This design was run with modified .lib files in place of the original ASAP7 PDK's. Gate delays, capacitances and power were changed (see the excerpt below), so these are not the results of the original ASAP7. The PDK's .lef, .gds and wire RC files are unchanged.

===== src/rtl/spi_rx_state.sv =====
// Peripheral-side SPI receiver: oversamples cs_l/sclk/data in the clk domain and
// reassembles MSB-first frames, strobing complete words and flagging early aborts.
module spi_rx_state #(
   parameter int DATA_WIDTH  = 16,
   parameter int SYNC_STAGES = 2
) (
   input  logic                  clk,
   input  logic                  reset,
   input  logic                  spi_cs_l,
   input  logic                  spi_sclk,
   input  logic                  spi_data,
   output logic [DATA_WIDTH-1:0] dataout,
   output logic                  data_valid,
   output logic                  frame_err,
   output logic                  busy,
   output logic [4:0]            counter
);

   typedef enum logic [1:0] {
      IDLE    = 2'd0,
      RECV    = 2'd1,
      WAIT_CS = 2'd2
   } state_t;

   localparam logic [4:0] CNT_FULL = 5'(DATA_WIDTH);
   localparam logic [4:0] CNT_LAST = 5'(DATA_WIDTH - 1);

   logic [SYNC_STAGES-1:0] cs_sync_r;
   logic [SYNC_STAGES-1:0] sclk_sync_r;
   logic [SYNC_STAGES-1:0] data_sync_r;
   logic                   cs_prev_r;
   logic                   sclk_prev_r;

   logic                   cs_s;
   logic                   sclk_s;
   logic                   data_s;
   logic                   cs_fall_s;
   logic                   sclk_rise_s;

   state_t                 state_r;
   state_t                 state_nx_s;
   logic [DATA_WIDTH-1:0]  shift_r;
   logic [DATA_WIDTH-1:0]  shift_nx_s;
   logic [4:0]             counter_r;
   logic [4:0]             counter_nx_s;
   logic                   done_r;
   logic                   done_nx_s;
   logic                   frame_err_r;
   logic                   ferr_nx_s;
   logic                   busy_r;
   logic                   busy_nx_s;
   logic [DATA_WIDTH-1:0]  dataout_r;
   logic                   data_valid_r;

   // Input synchronisers; presets match an idle link (deselected, sclk low).
   always_ff @(posedge clk or negedge reset) begin
      if (!reset) begin
         cs_sync_r   <= {SYNC_STAGES{1'b1}};
         sclk_sync_r <= {SYNC_STAGES{1'b0}};
         data_sync_r <= {SYNC_STAGES{1'b0}};
         cs_prev_r   <= 1'b1;
         sclk_prev_r <= 1'b0;
      end else begin
         cs_sync_r   <= {cs_sync_r[SYNC_STAGES-2:0], spi_cs_l};
         sclk_sync_r <= {sclk_sync_r[SYNC_STAGES-2:0], spi_sclk};
         data_sync_r <= {data_sync_r[SYNC_STAGES-2:0], spi_data};
         cs_prev_r   <= cs_sync_r[SYNC_STAGES-1];
         sclk_prev_r <= sclk_sync_r[SYNC_STAGES-1];
      end
   end

   assign cs_s        = cs_sync_r[SYNC_STAGES-1];
   assign sclk_s      = sclk_sync_r[SYNC_STAGES-1];
   assign data_s      = data_sync_r[SYNC_STAGES-1];
   assign cs_fall_s   = cs_prev_r & ~cs_s;
   assign sclk_rise_s = sclk_s & ~sclk_prev_r;

   // Next-state logic; the final sampling edge takes priority over a CS abort.
   always_comb begin
      state_nx_s   = state_r;
      shift_nx_s   = shift_r;
      counter_nx_s = counter_r;
      done_nx_s    = 1'b0;
      ferr_nx_s    = 1'b0;
      case (state_r)
         IDLE: begin
            counter_nx_s = 5'd0;
            if (cs_fall_s) begin
               state_nx_s = RECV;
               shift_nx_s = {DATA_WIDTH{1'b0}};
            end else begin
               state_nx_s = IDLE;
            end
         end
         RECV: begin
            if (sclk_rise_s && (counter_r == CNT_LAST)) begin
               shift_nx_s   = {shift_r[DATA_WIDTH-2:0], data_s};
               counter_nx_s = CNT_FULL;
               done_nx_s    = 1'b1;
               state_nx_s   = WAIT_CS;
            end else if (cs_s) begin
               counter_nx_s = 5'd0;
               ferr_nx_s    = 1'b1;
               state_nx_s   = IDLE;
            end else if (sclk_rise_s) begin
               shift_nx_s   = {shift_r[DATA_WIDTH-2:0], data_s};
               counter_nx_s = counter_r + 5'd1;
            end else begin
               state_nx_s = RECV;
            end
         end
         WAIT_CS: begin
            if (cs_s) begin
               counter_nx_s = 5'd0;
               state_nx_s   = IDLE;
            end else begin
               counter_nx_s = CNT_FULL;
               state_nx_s   = WAIT_CS;
            end
         end
         default: begin
            counter_nx_s = 5'd0;
            state_nx_s   = IDLE;
         end
      endcase
      busy_nx_s = (state_nx_s == RECV) || (state_nx_s == WAIT_CS);
   end

   // State, shift register and registered status outputs.
   always_ff @(posedge clk or negedge reset) begin
      if (!reset) begin
         state_r     <= IDLE;
         shift_r     <= {DATA_WIDTH{1'b0}};
         counter_r   <= 5'd0;
         done_r      <= 1'b0;
         frame_err_r <= 1'b0;
         busy_r      <= 1'b0;
      end else begin
         state_r     <= state_nx_s;
         shift_r     <= shift_nx_s;
         counter_r   <= counter_nx_s;
         done_r      <= done_nx_s;
         frame_err_r <= ferr_nx_s;
         busy_r      <= busy_nx_s;
      end
   end

   // Word is published the cycle after the last bit lands in the shifter.
   always_ff @(posedge clk or negedge reset) begin
      if (!reset) begin
         dataout_r    <= {DATA_WIDTH{1'b0}};
         data_valid_r <= 1'b0;
      end else if (done_r) begin
         dataout_r    <= shift_r;
         data_valid_r <= 1'b1;
      end else begin
         data_valid_r <= 1'b0;
      end
   end

   assign dataout    = dataout_r;
   assign data_valid = data_valid_r;
   assign frame_err  = frame_err_r;
   assign busy       = busy_r;
   assign counter    = counter_r;

   spi_rx_state_chk #(
      .DATA_WIDTH (DATA_WIDTH)
   ) u_chk (
      .clk        (clk),
      .reset      (reset),
      .data_valid (data_valid_r),
      .frame_err  (frame_err_r),
      .busy       (busy_r),
      .counter    (counter_r)
   );

endmodule

// Protocol invariants of the receiver outputs.
module spi_rx_state_chk #(
   parameter int DATA_WIDTH = 16
) (
   input logic       clk,
   input logic       reset,
   input logic       data_valid,
   input logic       frame_err,
   input logic       busy,
   input logic [4:0] counter
);

   a_no_overlap: assert property (@(posedge clk) disable iff (!reset)
      !(data_valid && frame_err));

   a_valid_pulse: assert property (@(posedge clk) disable iff (!reset)
      data_valid |=> !data_valid);

   a_err_pulse: assert property (@(posedge clk) disable iff (!reset)
      frame_err |=> !frame_err);

   a_cnt_range: assert property (@(posedge clk) disable iff (!reset)
      counter <= 5'(DATA_WIDTH));

   a_idle_cnt: assert property (@(posedge clk) disable iff (!reset)
      !busy |-> (counter == 5'd0));

endmodule


===== config.mk =====
export PLATFORM = asap7
export DESIGN_NAME = spi_rx_state
export DESIGN_NICKNAME = d
export VERILOG_FILES = /design/src/rtl/spi_rx_state.sv
export SDC_FILE = /design/constraint.sdc
export NUM_CORES = 1
export LEC_CHECK = 0
export ABC_AREA = 1
export BUFFER_PORTS_ARGS = -buffer_cell BUFx2_ASAP7_75t_R
export CAP_MARGIN = 5
export CORE_MARGIN = 0.75
export CORE_UTILIZATION = 59
export CORNER = TC
export CTS_CLUSTER_SIZE = 16
export DETAILED_ROUTE_END_ITERATION = 10
export PLACE_DENSITY_LB_ADDON = 0.3
export SYNTH_ARGS = -nofsm -noshare
export SYNTH_HDL_FRONTEND = slang
export SYNTH_HIERARCHICAL = 1
export SYNTH_MINIMUM_KEEP_SIZE = 0
export SYNTH_SLANG_ARGS = --single-unit
export TC_NLDM_LIB_FILES = /design/modified/asap7sc7p5t_AO_RVT_TT_nldm_211120.lib /design/modified/asap7sc7p5t_INVBUF_RVT_TT_nldm_220122.lib /design/modified/asap7sc7p5t_OA_RVT_TT_nldm_211120.lib /design/modified/asap7sc7p5t_SIMPLE_RVT_TT_nldm_211120.lib /design/modified/asap7sc7p5t_SEQ_RVT_TT_nldm_220123.lib
export TNS_END_PERCENT = 50

===== constraint.sdc =====
# times in ps, capacitances in fF
create_clock -name clk -period 190 [get_ports clk]
set_input_delay 19 -clock clk [delete_from_list [all_inputs] [get_ports clk]]
set_output_delay 19 -clock clk [all_outputs]
set_load 3 [all_outputs]

===== asap7_excerpts/config.mk =====
# Excerpt of asap7/config.mk
# A value set with ?= is a default, which the design's own settings replace.
export DONT_USE_CELLS          = *x1p*_ASAP7* *xp*_ASAP7*
export DONT_USE_CELLS          += SDF* ICG*
export IO_PLACER_H             ?= M4
export IO_PLACER_V             ?= M5
export MIN_ROUTING_LAYER       ?= M2
export MIN_CLK_ROUTING_LAYER   ?= M4
export MAX_ROUTING_LAYER       ?= M7

===== asap7_excerpts/tech.lef =====
# Excerpt of asap7/lef/asap7_tech_1x_201209.lef
LAYER M1
  TYPE ROUTING ;
  DIRECTION VERTICAL ;
  PITCH 0.036 ;
  WIDTH 0.018 ;
END M1
LAYER M2
  TYPE ROUTING ;
  DIRECTION HORIZONTAL ;
  WIDTH 0.018 ;
  PITCH 0.045 0.036 ;
END M2
LAYER M3
  TYPE ROUTING ;
  DIRECTION VERTICAL ;
  PITCH 0.036 ;
  WIDTH 0.018 ;
END M3
LAYER M4
  TYPE ROUTING ;
  DIRECTION HORIZONTAL ;
  PITCH 0.048 ;
  WIDTH 0.024 ;
END M4
LAYER M5
  TYPE ROUTING ;
  DIRECTION VERTICAL ;
  PITCH 0.048 ;
  WIDTH 0.024 ;
END M5
LAYER M6
  TYPE ROUTING ;
  DIRECTION HORIZONTAL ;
  PITCH 0.064 ;
  WIDTH 0.032 ;
END M6
LAYER M7
  TYPE ROUTING ;
  DIRECTION VERTICAL ;
  PITCH 0.064 ;
  WIDTH 0.032 ;
  TYPE ROUTING ;
  DIRECTION VERTICAL ;
END M7
# Excerpt of asap7/lef/asap7sc7p5t_28_R_1x_220121a.lef
SITE asap7sc7p5t
  CLASS CORE ;
  SIZE 0.054 BY 0.270 ;
END asap7sc7p5t

===== asap7_excerpts/setRC.tcl =====
# Excerpt of asap7/setRC.tcl
# Resistance in kohm and capacitance in fF, per um of wire. Final timing uses extracted values instead.
set_layer_rc -layer M2 -resistance 4.62311E-02 -capacitance 1.84542E-01
set_layer_rc -layer M3 -resistance 3.63251E-02 -capacitance 1.53955E-01
set_layer_rc -layer M4 -resistance 2.03083E-02 -capacitance 1.89434E-01
set_layer_rc -layer M5 -resistance 1.93005E-02 -capacitance 1.71593E-01
set_layer_rc -layer M6 -resistance 1.18619E-02 -capacitance 1.76146E-01
set_layer_rc -layer M7 -resistance 1.25311E-02 -capacitance 1.47030E-01
set_wire_rc -signal -resistance 3.23151E-02 -capacitance 1.73323E-01
set_wire_rc -clock -resistance 5.13971E-02 -capacitance 1.44549E-01

===== asap7_excerpts/modified/cells.lib =====
/* modified .lib: these are not the original PDK's values */
/* Excerpt of the modified library that the flow read. Cells: for some kinds of gate, the type with
   the most instances after synthesis (run 1). It also covers part of the worst setup path after
   layout (run 1). Delay tables are given for some arcs of that path, cut to the rows and columns
   near its slews and loads. The other tables are samples, cut to their first index points. All
   files have the units and conditions of the first. Everything else is left out. */
/* /design/modified/asap7sc7p5t_AO_RVT_TT_nldm_211120.lib (modified) */
library (asap7sc7p5t_AO_RVT_TT_nldm_211120) {
  delay_model : table_lookup;
  capacitive_load_unit (1,ff);
  leakage_power_unit : "1pW";
  time_unit : "1ps";
  voltage_unit : "1V";
  nom_voltage : 0.7;
  lu_table_template (delay_template_7x7_x1) {
    variable_1 : input_net_transition;
    variable_2 : total_output_net_capacitance;
  }
  cell (AO21x1_ASAP7_75t_R) {
    area : 0.08748;
    leakage_power () {
      value : 81.2931;
    }
    pin (Y) {
      direction : output;
      function : "(A1 * A2) + (B)";
      max_capacitance : 46.08;
      timing () {
        related_pin : "A1";
        timing_sense : positive_unate;
        timing_type : combinational;
        cell_rise (delay_template_7x7_x1) {
          index_1 ("5, 10");
          index_2 ("0.72, 1.44");
          values ( \
            "13.9677, 16.7091", \
            "14.8958, 17.6359" \
          );
        }
      }
    }
    pin (A1) {
      direction : input;
      capacitance : 0.494862;
    }
    pin (A2) {
      direction : input;
      capacitance : 0.507318;
    }
    pin (B) {
      direction : input;
      capacitance : 0.507956;
    }
  }
}
/* /design/modified/asap7sc7p5t_INVBUF_RVT_TT_nldm_220122.lib (modified) */
library (asap7sc7p5t_INVBUF_RVT_TT_nldm_211120) {
  lu_table_template (delay_template_7x7_x1) {
    variable_1 : input_net_transition;
    variable_2 : total_output_net_capacitance;
  }
  power_lut_template (power_template_7x7_x1) {
    variable_1 : input_transition_time;
    variable_2 : total_output_net_capacitance;
  }
  cell (BUFx2_ASAP7_75t_R) {
    area : 0.0729;
    leakage_power () {
      value : 81.8556;
    }
    pin (Y) {
      direction : output;
      function : "A";
      max_capacitance : 92.16;
    }
    pin (A) {
      direction : input;
      capacitance : 0.539622;
    }
  }
  cell (BUFx6f_ASAP7_75t_R) {
    area : 0.1458;
    pin (Y) {
      direction : output;
      function : "A";
      max_capacitance : 184.32;
      timing () {
        related_pin : "A";
        timing_sense : positive_unate;
        timing_type : combinational;
        cell_rise (delay_template_7x7_x1) {
          index_1 ("10, 20");
          index_2 ("11.52, 23.04, 46.08");
          values ( \
            "16.6284, 22.35, 33.53", \
            "18.9886, 24.7051, 35.8241" \
          );
        }
      }
    }
    pin (A) {
      direction : input;
      capacitance : 1.2149;
    }
  }
  cell (INVx1_ASAP7_75t_R) {
    area : 0.04374;
    leakage_power () {
      value : 30.1837;
    }
    pin (Y) {
      direction : output;
      function : "!A";
      max_capacitance : 46.08;
      timing () {
        related_pin : "A";
        timing_sense : negative_unate;
        timing_type : combinational;
        cell_rise (delay_template_7x7_x1) {
          index_1 ("5, 10, 20");
          index_2 ("0.72, 1.44");
          values ( \
            "4.62779, 6.59364", \
            "5.82857, 7.78265", \
            "7.76744, 10.23" \
          );
        }
      }
      internal_power () {
        related_pin : "A";
        rise_power (power_template_7x7_x1) {
          index_1 ("5, 10");
          index_2 ("0.72, 1.44");
          values ( \
            "0.116713, 0.119767", \
            "0.111588, 0.114468" \
          );
        }
      }
    }
    pin (A) {
      direction : input;
      capacitance : 0.675722;
    }
  }
}
/* /design/modified/asap7sc7p5t_OA_RVT_TT_nldm_211120.lib (modified) */
library (asap7sc7p5t_OA_RVT_TT_nldm_211120) {
  lu_table_template (delay_template_7x7_x1) {
    variable_1 : input_net_transition;
    variable_2 : total_output_net_capacitance;
  }
  cell (OAI21x1_ASAP7_75t_R) {
    area : 0.11664;
    leakage_power () {
      value : 92.4561;
    }
    pin (Y) {
      direction : output;
      function : "(!A1 * !A2) + (!B)";
      max_capacitance : 46.08;
      timing () {
        related_pin : "A2";
        timing_sense : negative_unate;
        timing_type : combinational;
        cell_fall (delay_template_7x7_x1) {
          index_1 ("20, 40, 80");
          index_2 ("1.44, 2.88");
          values ( \
            "8.77377, 11.6041", \
            "11.0083, 14.2841", \
            "14.1367, 18.2545" \
          );
        }
      }
    }
    pin (A1) {
      direction : input;
      capacitance : 0.956664;
    }
    pin (A2) {
      direction : input;
      capacitance : 0.819147;
    }
    pin (B) {
      direction : input;
      capacitance : 1.07559;
    }
  }
}
/* /design/modified/asap7sc7p5t_SIMPLE_RVT_TT_nldm_211120.lib (modified) */
library (asap7sc7p5t_SIMPLE_RVT_TT_nldm_211120) {
  lu_table_template (delay_template_7x7_x1) {
    variable_1 : input_net_transition;
    variable_2 : total_output_net_capacitance;
  }
  power_lut_template (power_template_7x7_x1) {
    variable_1 : input_transition_time;
    variable_2 : total_output_net_capacitance;
  }
  cell (AND3x1_ASAP7_75t_R) {
    area : 0.08748;
    leakage_power () {
      value : 54.4104;
    }
    pin (Y) {
      direction : output;
      function : "(A * B * C)";
      max_capacitance : 46.08;
      timing () {
        related_pin : "A";
        timing_sense : positive_unate;
        timing_type : combinational;
        cell_rise (delay_template_7x7_x1) {
          index_1 ("5, 10");
          index_2 ("0.72, 1.44");
          values ( \
            "13.361, 15.6682", \
            "14.1514, 16.4875" \
          );
        }
      }
    }
    pin (A) {
      direction : input;
      capacitance : 0.583857;
    }
    pin (B) {
      direction : input;
      capacitance : 0.547485;
    }
    pin (C) {
      direction : input;
      capacitance : 0.546767;
    }
  }
  cell (NAND2x1_ASAP7_75t_R) {
    area : 0.08748;
    pin (Y) {
      direction : output;
      function : "(!A) + (!B)";
      max_capacitance : 46.08;
      timing () {
        related_pin : "B";
        timing_sense : negative_unate;
        timing_type : combinational;
        cell_fall (delay_template_7x7_x1) {
          index_1 ("20, 40");
          index_2 ("0.72, 1.44, 2.88");
          values ( \
            "5.21006, 6.68549, 9.05031", \
            "6.58089, 8.61859, 11.8152" \
          );
        }
      }
    }
    pin (A) {
      direction : input;
      capacitance : 0.950576;
    }
    pin (B) {
      direction : input;
      capacitance : 0.950718;
    }
  }
  cell (NAND2x2_ASAP7_75t_R) {
    area : 0.1458;
    leakage_power () {
      value : 96.7096;
    }
    pin (Y) {
      direction : output;
      function : "(!A) + (!B)";
      max_capacitance : 92.16;
      internal_power () {
        related_pin : "B";
        rise_power (power_template_7x7_x1) {
          index_1 ("5, 10, 20");
          index_2 ("1.44, 2.88, 5.76");
          values ( \
            "0.275334, 0.285898, 0.297001", \
            "0.264377, 0.27417, 0.282512", \
            "0.252981, 0.259829, 0.268876" \
          );
        }
      }
    }
    pin (A) {
      direction : input;
      capacitance : 1.84517;
    }
    pin (B) {
      direction : input;
      capacitance : 1.95794;
    }
  }
  cell (NOR2x1_ASAP7_75t_R) {
    area : 0.08748;
    leakage_power () {
      value : 49.2377;
    }
    pin (Y) {
      direction : output;
      function : "(!A * !B)";
      max_capacitance : 46.08;
      timing () {
        related_pin : "A";
        timing_sense : negative_unate;
        timing_type : combinational;
        cell_fall (delay_template_7x7_x1) {
          index_1 ("20, 40, 80");
          index_2 ("0.72, 1.44");
          values ( \
            "9.42609, 11.3345", \
            "12.4953, 15.173", \
            "16.8956, 20.2919" \
          );
        }
      }
    }
    pin (A) {
      direction : input;
      capacitance : 0.971319;
    }
    pin (B) {
      direction : input;
      capacitance : 0.986665;
    }
  }
  cell (OR3x1_ASAP7_75t_R) {
    area : 0.08748;
    leakage_power () {
      value : 47.4175;
    }
    pin (Y) {
      direction : output;
      function : "(A) + (B) + (C)";
      max_capacitance : 46.08;
      timing () {
        related_pin : "A";
        timing_sense : positive_unate;
        timing_type : combinational;
        cell_rise (delay_template_7x7_x1) {
          index_1 ("5, 10, 20");
          index_2 ("0.72, 1.44");
          values ( \
            "7.05149, 8.67345", \
            "7.93961, 9.5585", \
            "9.46336, 11.0862" \
          );
        }
      }
    }
    pin (A) {
      direction : input;
      capacitance : 0.508698;
    }
    pin (B) {
      direction : input;
      capacitance : 0.475633;
    }
    pin (C) {
      direction : input;
      capacitance : 0.475879;
    }
  }
  cell (TIEHIx1_ASAP7_75t_R) {
    area : 0.04374;
    leakage_power () {
      value : 0.63132;
    }
    pin (H) {
      direction : output;
      function : "1";
    }
  }
}
/* /design/modified/asap7sc7p5t_SEQ_RVT_TT_nldm_220123.lib (modified) */
library (asap7sc7p5t_SEQ_RVT_TT_nldm_220123) {
  lu_table_template (delay_template_7x7) {
    variable_1 : input_net_transition;
    variable_2 : total_output_net_capacitance;
  }
  power_lut_template (passive_power_template_7x1) {
    variable_1 : input_transition_time;
  }
  cell (DFFASRHQNx1_ASAP7_75t_R) {
    area : 0.37908;
    leakage_power () {
      value : 187.561;
    }
    pin (QN) {
      direction : output;
      function : "IQN";
      max_capacitance : 46.08;
      timing () {
        related_pin : "CLK";
        timing_sense : non_unate;
        timing_type : rising_edge;
        cell_rise (delay_template_7x7) {
          index_1 ("10, 20, 40");
          index_2 ("2.88, 5.76, 11.52");
          values ( \
            "50.7151, 61.4372, 79.8889", \
            "53.2714, 63.9897, 82.457", \
            "57.5077, 68.2291, 86.678" \
          );
        }
      }
    }
    pin (CLK) {
      direction : input;
      capacitance : 0.495302;
      internal_power () {
        when : "(!D * !RESETN * !SETN * !QN)";
        rise_power (passive_power_template_7x1) {
          index_1 ("5, 10");
          values ( \
            "0.242983, 0.240338" \
          );
        }
      }
    }
    pin (D) {
      direction : input;
      capacitance : 0.600997;
    }
    pin (RESETN) {
      direction : input;
      capacitance : 0.791575;
    }
    pin (SETN) {
      direction : input;
      capacitance : 1.15501;
    }
    ff (IQN,IQNN) {
      clear : "!SETN";
      clocked_on : "CLK";
      next_state : "!D";
      preset : "!RESETN";
    }
  }
}

Results with the modified .lib:
# Cells and area after synthesis (run 1), for the excerpt's cell types
# synth_cell_usage
lib_cell	count	total_area_um2
DFFASRHQNx1	51	19.333
INVx1	50	2.187
NOR2x1	23	2.012
NAND2x2	22	3.208
NAND2x1	20	1.750
AO21x1	19	1.662
AND3x1	16	1.400
OAI21x1	7	0.816
BUFx2	7	0.510
OR3x1	3	0.262
TIEHIx1	1	0.044
types not in the excerpt (10)	35	4.578
all cells	254	37.762

# Slew, load and delay along the final worst setup path (run 1)
# With extracted wires. A load is pins plus wire; the timer also models wire resistance, so a delay can differ from the table's value at that load.
# layout_path_start
path_type	register to register
launch_clk_at_ps	39.6
# layout_path_arcs
lib_cell	arc	edges	input_wire_delay_ps	input_transition_ps	fanout	load_fF	arc_delay_ps	t_out_ps
DFFASRHQNx1	CLK -> QN	rise -> rise	0.0	30.2	5	5.00	63.1	102.7
NOR2x1	A -> Y	rise -> fall	0.3	45.0	1	1.36	15.5	118.5
NAND3x1	B -> Y	fall -> rise	0.1	15.5	4	4.22	15.3	133.9
OAI21x1	A2 -> Y	rise -> fall	0.4	27.1	2	1.78	10.2	144.5
OAI21x1	A2 -> Y	fall -> rise	0.1	12.1	1	1.23	9.3	153.8
BUFx6f	A -> Y	rise -> rise	0.0	12.5	16	27.24	23.1	177.0
NAND2x1	B -> Y	rise -> fall	2.8	35.7	1	1.09	7.2	187.0
NAND2x1	A -> Y	fall -> rise	0.1	8.3	1	0.72	5.9	193.0
# layout_capture
t_arrival_ps	193.0
required_ps	217.1
slack_ps	24.0

Results with the modified .lib:
==> results of run 1 <==
## critical path, stage by stage, from the launching register on
cell and delay, ps:
DFFASRHQNx1 63, NOR2x1 15, NAND3x1 15, OAI21x1 10, OAI21x1 9, BUFx6f 23
NAND2x1 7, NAND2x1 6
## cell usage in the layout, fill, tap and decap left out, drive strengths merged
| cell | n |
|---|---|
| OR3 | 3 |
| OR4 | 1 |
| OAI21 | 7 |
| OR2 | 2 |
| NAND2 | 42 |
| OA21 | 1 |
| DFFASRHQN | 51 |
| AOI21 | 2 |
| TIEHI | 51 |
| AND3 | 16 |
| INV | 58 |
| NAND3 | 19 |
| BUF | 55 |
| NOR2 | 24 |
| AO21 | 19 |
## layout make-up
type | instances | area (sq um)
inverter | 57 | 2.61
clock inverter | 1 | 0.0729
fill | 308 | 17.5
sequential | 51 | 19.3
clock buffer | 6 | 0.437
multi-input combinational | 136 | 14.9
timing repair buffer | 49 | 3.81
tie | 51 | 2.23
tap | 58 | 1.69
## cell families after synthesis
group                  after synthesis  share of synthesized area
AO/OA/AOI/OAI                       29                     0.0745
flip-flops                          51                      0.512
AND/OR/NAND/NOR                    107                      0.320
other                                1                    0.00116
buffers and inverters               66                     0.0919
## synthesized netlist by cell type
cell type / instances
AND3x1: 16
AO21x1: 19
AOI21x1: 2
BUFx12f: 1
BUFx2: 7
BUFx3: 1
DFFASRHQNx1: 51
INVx1: 50
INVx2: 6
INVx3: 1
NAND2x1: 20
NAND2x2: 22
NAND3x1: 19
NOR2x1: 23
NOR2x2: 1
OA21x2: 1
OAI21x1: 7
OR2x2: 2
OR3x1: 3
OR4x1: 1
TIEHIx1: 1
## registers in the layout, summed over array words and instances, names as in the netlist, 2 cells and up
signal,count
counter,5
data_sync_r,2
cs_sync_r,2
shift_r,16
sclk_sync_r,2
state_r,2
dataout,16
## through the flow
| stage | util | hold slack [ps] |
|---|---|---|
| floorplan | - | -1.27 |
| global placement | 0.697 | 22.4 |
| detailed placement | 0.697 | 22.5 |
| CTS | 0.721 | 5.06 |
| global route | 0.721 | 2.67 |
| finish | 0.721 | 5.60 |
## power groups by stage
stage	clock network, mW	logic (mW)	registers, mW
finish	0.126	0.0713	0.183
CTS	0.129	0.0711	0.183
floorplan	0	0.0530	0.189
global placement	0	0.0663	0.189
detailed placement	0	0.0671	0.189
global route	0.138	0.0758	0.184
## final timing paths
path                                 from              to  slack [ps]  cells after the start
hold reg to reg            data_sync_r[0]  data_sync_r[1]          33                      1
min in group clk                 spi_data  data_sync_r[0]          10                      4
hold / removal                      reset       cs_prev_r           6                      4
setup / recovery               counter[2]      shift_r[3]          24                      7
setup reg to reg               counter[2]      shift_r[3]          24                      7
max in group asynchronous           reset      counter[1]         137                      5
## per-layer routing
| metal | wire, um | vias to the layer above | track usage | share of wire |
|---|---|---|---|---|
| M7 | 0 | - | 0 | 0 |
| M4 | 41 | 19 | 0.0253 | 0.076 |
| M2 | 208 | 1243 | 0.186 | 0.38 |
| M3 | 276 | 95 | 0.166 | 0.51 |
| M5 | 15 | 0 | 0.0240 | 0.028 |
| M1 | - | 905 | - | - |
| M6 | 0 | 0 | 0 | 0 |
==> flow_metrics.py, run 1 <==
metrics = {
    "sta": {
        "fin_ws_ps": 24.0,
        "slew_viol_final": 0,
        "setup_violations": 0,
        "worst_pin_slew_ps": 73.9,
        "tns_ps": 0,
        "finalHoldViolations": 0,
        "skew_ps": 4.17,
        "maxSlewHeadroom": 0.769,
        "fin_crit_ps": 166,
        "fin_crit_sh": 0.873,
        "max_freq_ghz": 6.03,
        "grt_setup_unrepaired": "false",
    },
    "global_routing": {
        "overflow": 0,
        "grt_use_total": 0.0819,
        "grt_pass1_wl_um": 927,
        "grt_max_degree": 35,
        "grt_pass1_vias": 2132,
    },
    "route": {
        "final_antenna_net_count": 0,
        "drc": 0,
        "viasPerCell": 5.53,
        "drtPass1Iterations": 2,
        "drt-total-wl_um": 541,
        "wl_per_cell_um": 1.32,
        "vias": 2262,
        "first_iter_violations": 29,
    },
    "clock_network": {
        "root_buffer": "BUFx2",
        "cts_max_path_buffers": 2,
        "htreeDepth": 2,
        "clock_sinks": 51,
        "insertion_delay_ps": 40,
        "cts_resized": 0,
        "cts-buffers-inserted": 5,
        "cts_tree": "built",
        "clk_pin_slew_worst_paths_ps": 32,
        "cts_hold_buf": 13,
        "cts_setup_buffers": 0,
    },
    "finish": {
        "fin_cells": 409,
        "drive_above_1_share": 0.254,
        "postLayoutCellArea_sq_um": 45.1,
        "antenna_cells": 0,
        "syn2layout_area_growth_pct": 19.4,
        "nets": 356,
    },
    "placed_design": {
        "dp_cells": 389,
        "hpwl_um": 404,
        "placed_area_sq_um": 43.6,
        "gp_congestion": 0.524,
        "io_buffers": 28,
        "dpl_worst_slack_ps": 30.9,
    },
    "power_and_ir_drop": {
        "p_seq_frac": 0.482,
        "vdd_drop_max_mv": 2.94,
        "fin_total_pwr_mw": 0.381,
        "switching_power_mw": 0.157,
        "p_comb_frac": 0.187,
        "power.density_mw_per_mm2": 8440,
        "intPower_mw": 0.224,
        "pwr-share-clk": 0.331,
        "p_leak_nw": 18.2,
        "p_sw_frac": 0.411,
    },
    "synthesis": {
        "yosysUniqueCellTypes": 21,
        "yosys.area.top_type_share": 0.512,
        "synth_area_sq_um": 37.8,
        "synthCells": 254,
        "synth.area.top_cells": "DFFASRHQNx1 (51%), NAND2x2 (8.5%), NAND3x1 (8.1%)",
        "avgSynthCellArea_sq_um": 0.149,
        "ys_warn_count": 32,
        "ys_seq_area_frac": 0.512,
        "synth.largest_area_cell": "DFFASRHQNx1",
        "synth-seq-cells": 51,
    },
    "outcome": {
        "status": "completed",
    },
    "floorplan": {
        "die_area_sq_um": 90.3,
        "start_util": 0.603,
        "die_w_um": 9.50,
        "rows": 29,
        "io_pins": 29,
        "core-area_sq_um": 62.6,
        "die_h_um": 9.50,
    },
    "setup_path": {
        "cp_max_fo": 16,
        "worstSetupStartpointType": "register",
        "cp_data_arrival_time_ps": 193,
        "crit_type": "reg2reg",
        "cp_data_required_time_ps": 217,
        "endpoint_kind": "register",
    },
    "flow_run": {
        "maxCapViolCount": 0,
    },
    "min_path": {
        "hp-class": "in2async",
    },
}
(Power assumes the default switching activity.)
==> run 2: changes to the inputs <==
--- a/config.mk
+++ b/config.mk
@@ -6,13 +6,13 @@
 export NUM_CORES = 1
 export LEC_CHECK = 0
 export ABC_AREA = 1
-export BUFFER_PORTS_ARGS = -buffer_cell BUFx2_ASAP7_75t_R
 export CAP_MARGIN = 5
 export CORE_MARGIN = 0.75
-export CORE_UTILIZATION = 59
+export CORE_UTILIZATION = 60
 export CORNER = TC
 export CTS_CLUSTER_SIZE = 16
 export DETAILED_ROUTE_END_ITERATION = 10
+export DONT_BUFFER_PORTS = 1
 export PLACE_DENSITY_LB_ADDON = 0.3
 export SYNTH_ARGS = -nofsm -noshare
 export SYNTH_HDL_FRONTEND = slang
Results with the modified .lib:
==> run 2 against run 1 <==
Net effect: combinational power fell by 5.0%; total power fell by 2.4%; clock power fell by 5%; critical endpoint is now shift_r[10]; highest routed layer unchanged.
==> flow_metrics.py, run 2 (synthesis gave the netlist of run 1 again) <==
metrics = {
    "placed_design": {
        "dpl_worst_slack_ps": 30.6,
        "gp_congestion": 0.543,
        "hpwl_um": 358,
        "io_buffers": 0,
    },
    "route": {
        "drt-total-wl_um": 521,
        "final_antenna_net_count": 0,
        "drc": 0,
        "first_iter_violations": 29,
        "wl_per_cell_um": 1.38,
        "vias": 2143,
        "viasPerCell": 5.67,
        "drtPass1Iterations": 4,
    },
    "clock_network": {
        "clk_pin_slew_worst_paths_ps": 31,
        "cts_tree": "built",
        "root_buffer": "BUFx2",
        "htreeDepth": 2,
        "cts_resized": 0,
        "insertion_delay_ps": 39,
        "cts-buffers-inserted": 5,
        "clock_sinks": 51,
        "cts_setup_buffers": 0,
        "cts_max_path_buffers": 2,
    },
    "power_and_ir_drop": {
        "p_leak_nw": 16.0,
        "power.density_mw_per_mm2": 8680,
        "fin_total_pwr_mw": 0.372,
        "intPower_mw": 0.219,
        "vdd_drop_max_mv": 3.71,
        "p_seq_frac": 0.494,
        "switching_power_mw": 0.152,
        "pwr-share-clk": 0.324,
        "p_sw_frac": 0.409,
        "p_comb_frac": 0.182,
    },
    "setup_path": {
        "ff2ff_path_depth": 8,
        "reg2reg_to": "shift_r[10]",
        "rr_startpoint": "counter[2]",
        "cp_data_required_time_ps": 216,
        "crit_type": "reg2reg",
        "r2r_slack_ps": 21,
        "worstSetupStartpointType": "register",
        "cp_max_fo": 17,
        "endpoint_kind": "register",
        "cp_data_arrival_time_ps": 195,
    },
    "floorplan": {
        "core-area_sq_um": 61.7,
        "start_util": 0.612,
        "io_pins": 29,
        "die_area_sq_um": 89.0,
        "die_w_um": 9.43,
        "die_h_um": 9.43,
        "rows": 29,
    },
    "finish": {
        "drive_above_1_share": 0.181,
        "layout_common_cells": "DFFASRHQNx1 (51), TIEHIx1 (51), INVx1 (50)",
        "syn2layout_area_growth_pct": 13.4,
        "fin_util": 0.693,
        "nets": 326,
        "antenna_cells": 0,
    },
    "sta": {
        "tns_ps": 0,
        "skew_ps": 4.44,
        "finalHoldViolations": 0,
        "setup_violations": 0,
        "slew_viol_final": 0,
        "hold_slack_ps": 11.0,
        "worst_pin_slew_ps": 171,
        "grt_setup_unrepaired": "false",
        "maxSlewHeadroom": 0.467,
        "fin_crit_ps": 169,
        "fin_ws_ps": 21.1,
        "max_freq_ghz": 5.92,
        "fin_crit_sh": 0.889,
    },
    "min_path": {
        "whs_endpoint": "sclk_sync_r[0]",
        "hp-class": "in2reg",
        "hold_path.startpoint": "spi_sclk",
        "hold_depth": 4,
    },
    "global_routing": {
        "grt_max_degree": 52,
        "grt_pass1_wl_um": 915,
        "overflow": 0,
        "grt_pass1_vias": 2013,
        "grt_use_total": 0.0800,
    },
    "flow_run": {
        "maxCapViolCount": 0,
    },
    "outcome": {
        "status": "completed",
    },
}
run 2: cell types whose count changed in the layout (fill, tap and decap cells not counted), sizes merged:
cell | before | now
INV | 58 | 57
BUF | 55 | 25
run 2: worst max-delay path, cell delays in order (launching register included):
cell         delay [ps]
DFFASRHQNx1          66
INVx2                16
NAND2x1               8
NOR2x1               10
NAND3x1               8
NAND3x1               7
BUFx6f               22
NAND3x1               9
NAND2x2               5
run 2: area by class of cell:
class	instances	area (sq um)
flip-flops and latches	51	19.3
fillers	320	18.9
multi-input cells	136	14.9
inverters	57	2.61
tie cells	51	2.23
well taps	58	1.69
repair buffers	19	1.59
clock buffers	6	0.437
run 2: how the worst max path moves through the flow:
stage                     from           to  slack [ps]  cells after the start
global placement    counter[2]  shift_r[10]          33                      8
finish              counter[2]  shift_r[10]          21                      8
CTS                 counter[2]  shift_r[10]          24                      8
global route        counter[2]  shift_r[10]          16                      8
detailed placement  counter[2]  shift_r[10]          31                      8
floorplan           counter[2]   shift_r[0]          15                      8
run 2: metrics by stage:
| stage | std cells | area (sq um) |
|---|---|---|
| floorplan | 304 | 39.9 |
| global placement | 359 | 41.4 |
| detailed placement | 359 | 41.4 |
| CTS | 378 | 42.8 |
| global route | 378 | 42.8 |
| finish | 378 | 42.8 |
run 2: timing repair:
item	in CTS	in global routing
endpoints found under the setup margin	0	0
hold endpoints to repair	54	0
hold buffers	13	0
run 2: routing by layer:
| metal | GRT usage | routed length [um] |
|---|---|---|
| M4 | 0.0250 | 49 |
| M7 | 0 | 0 |
| M2 | 0.187 | 193 |
| M6 | 0 | 0 |
| M5 | 0.0160 | 9 |
| M3 | 0.163 | 268 |
run 2: power groups by stage:
| stage | Clock (mW) | Combinational [mW] | Sequential (mW) |
|---|---|---|---|
| after detailed placement | 0 | 0.0571 | 0.190 |
| after CTS | 0.122 | 0.0673 | 0.184 |
| final | 0.120 | 0.0677 | 0.183 |
| after floorplan | 0 | 0.0530 | 0.189 |
| after global routing | 0.129 | 0.0720 | 0.184 |
| after global placement | 0 | 0.0568 | 0.189 |
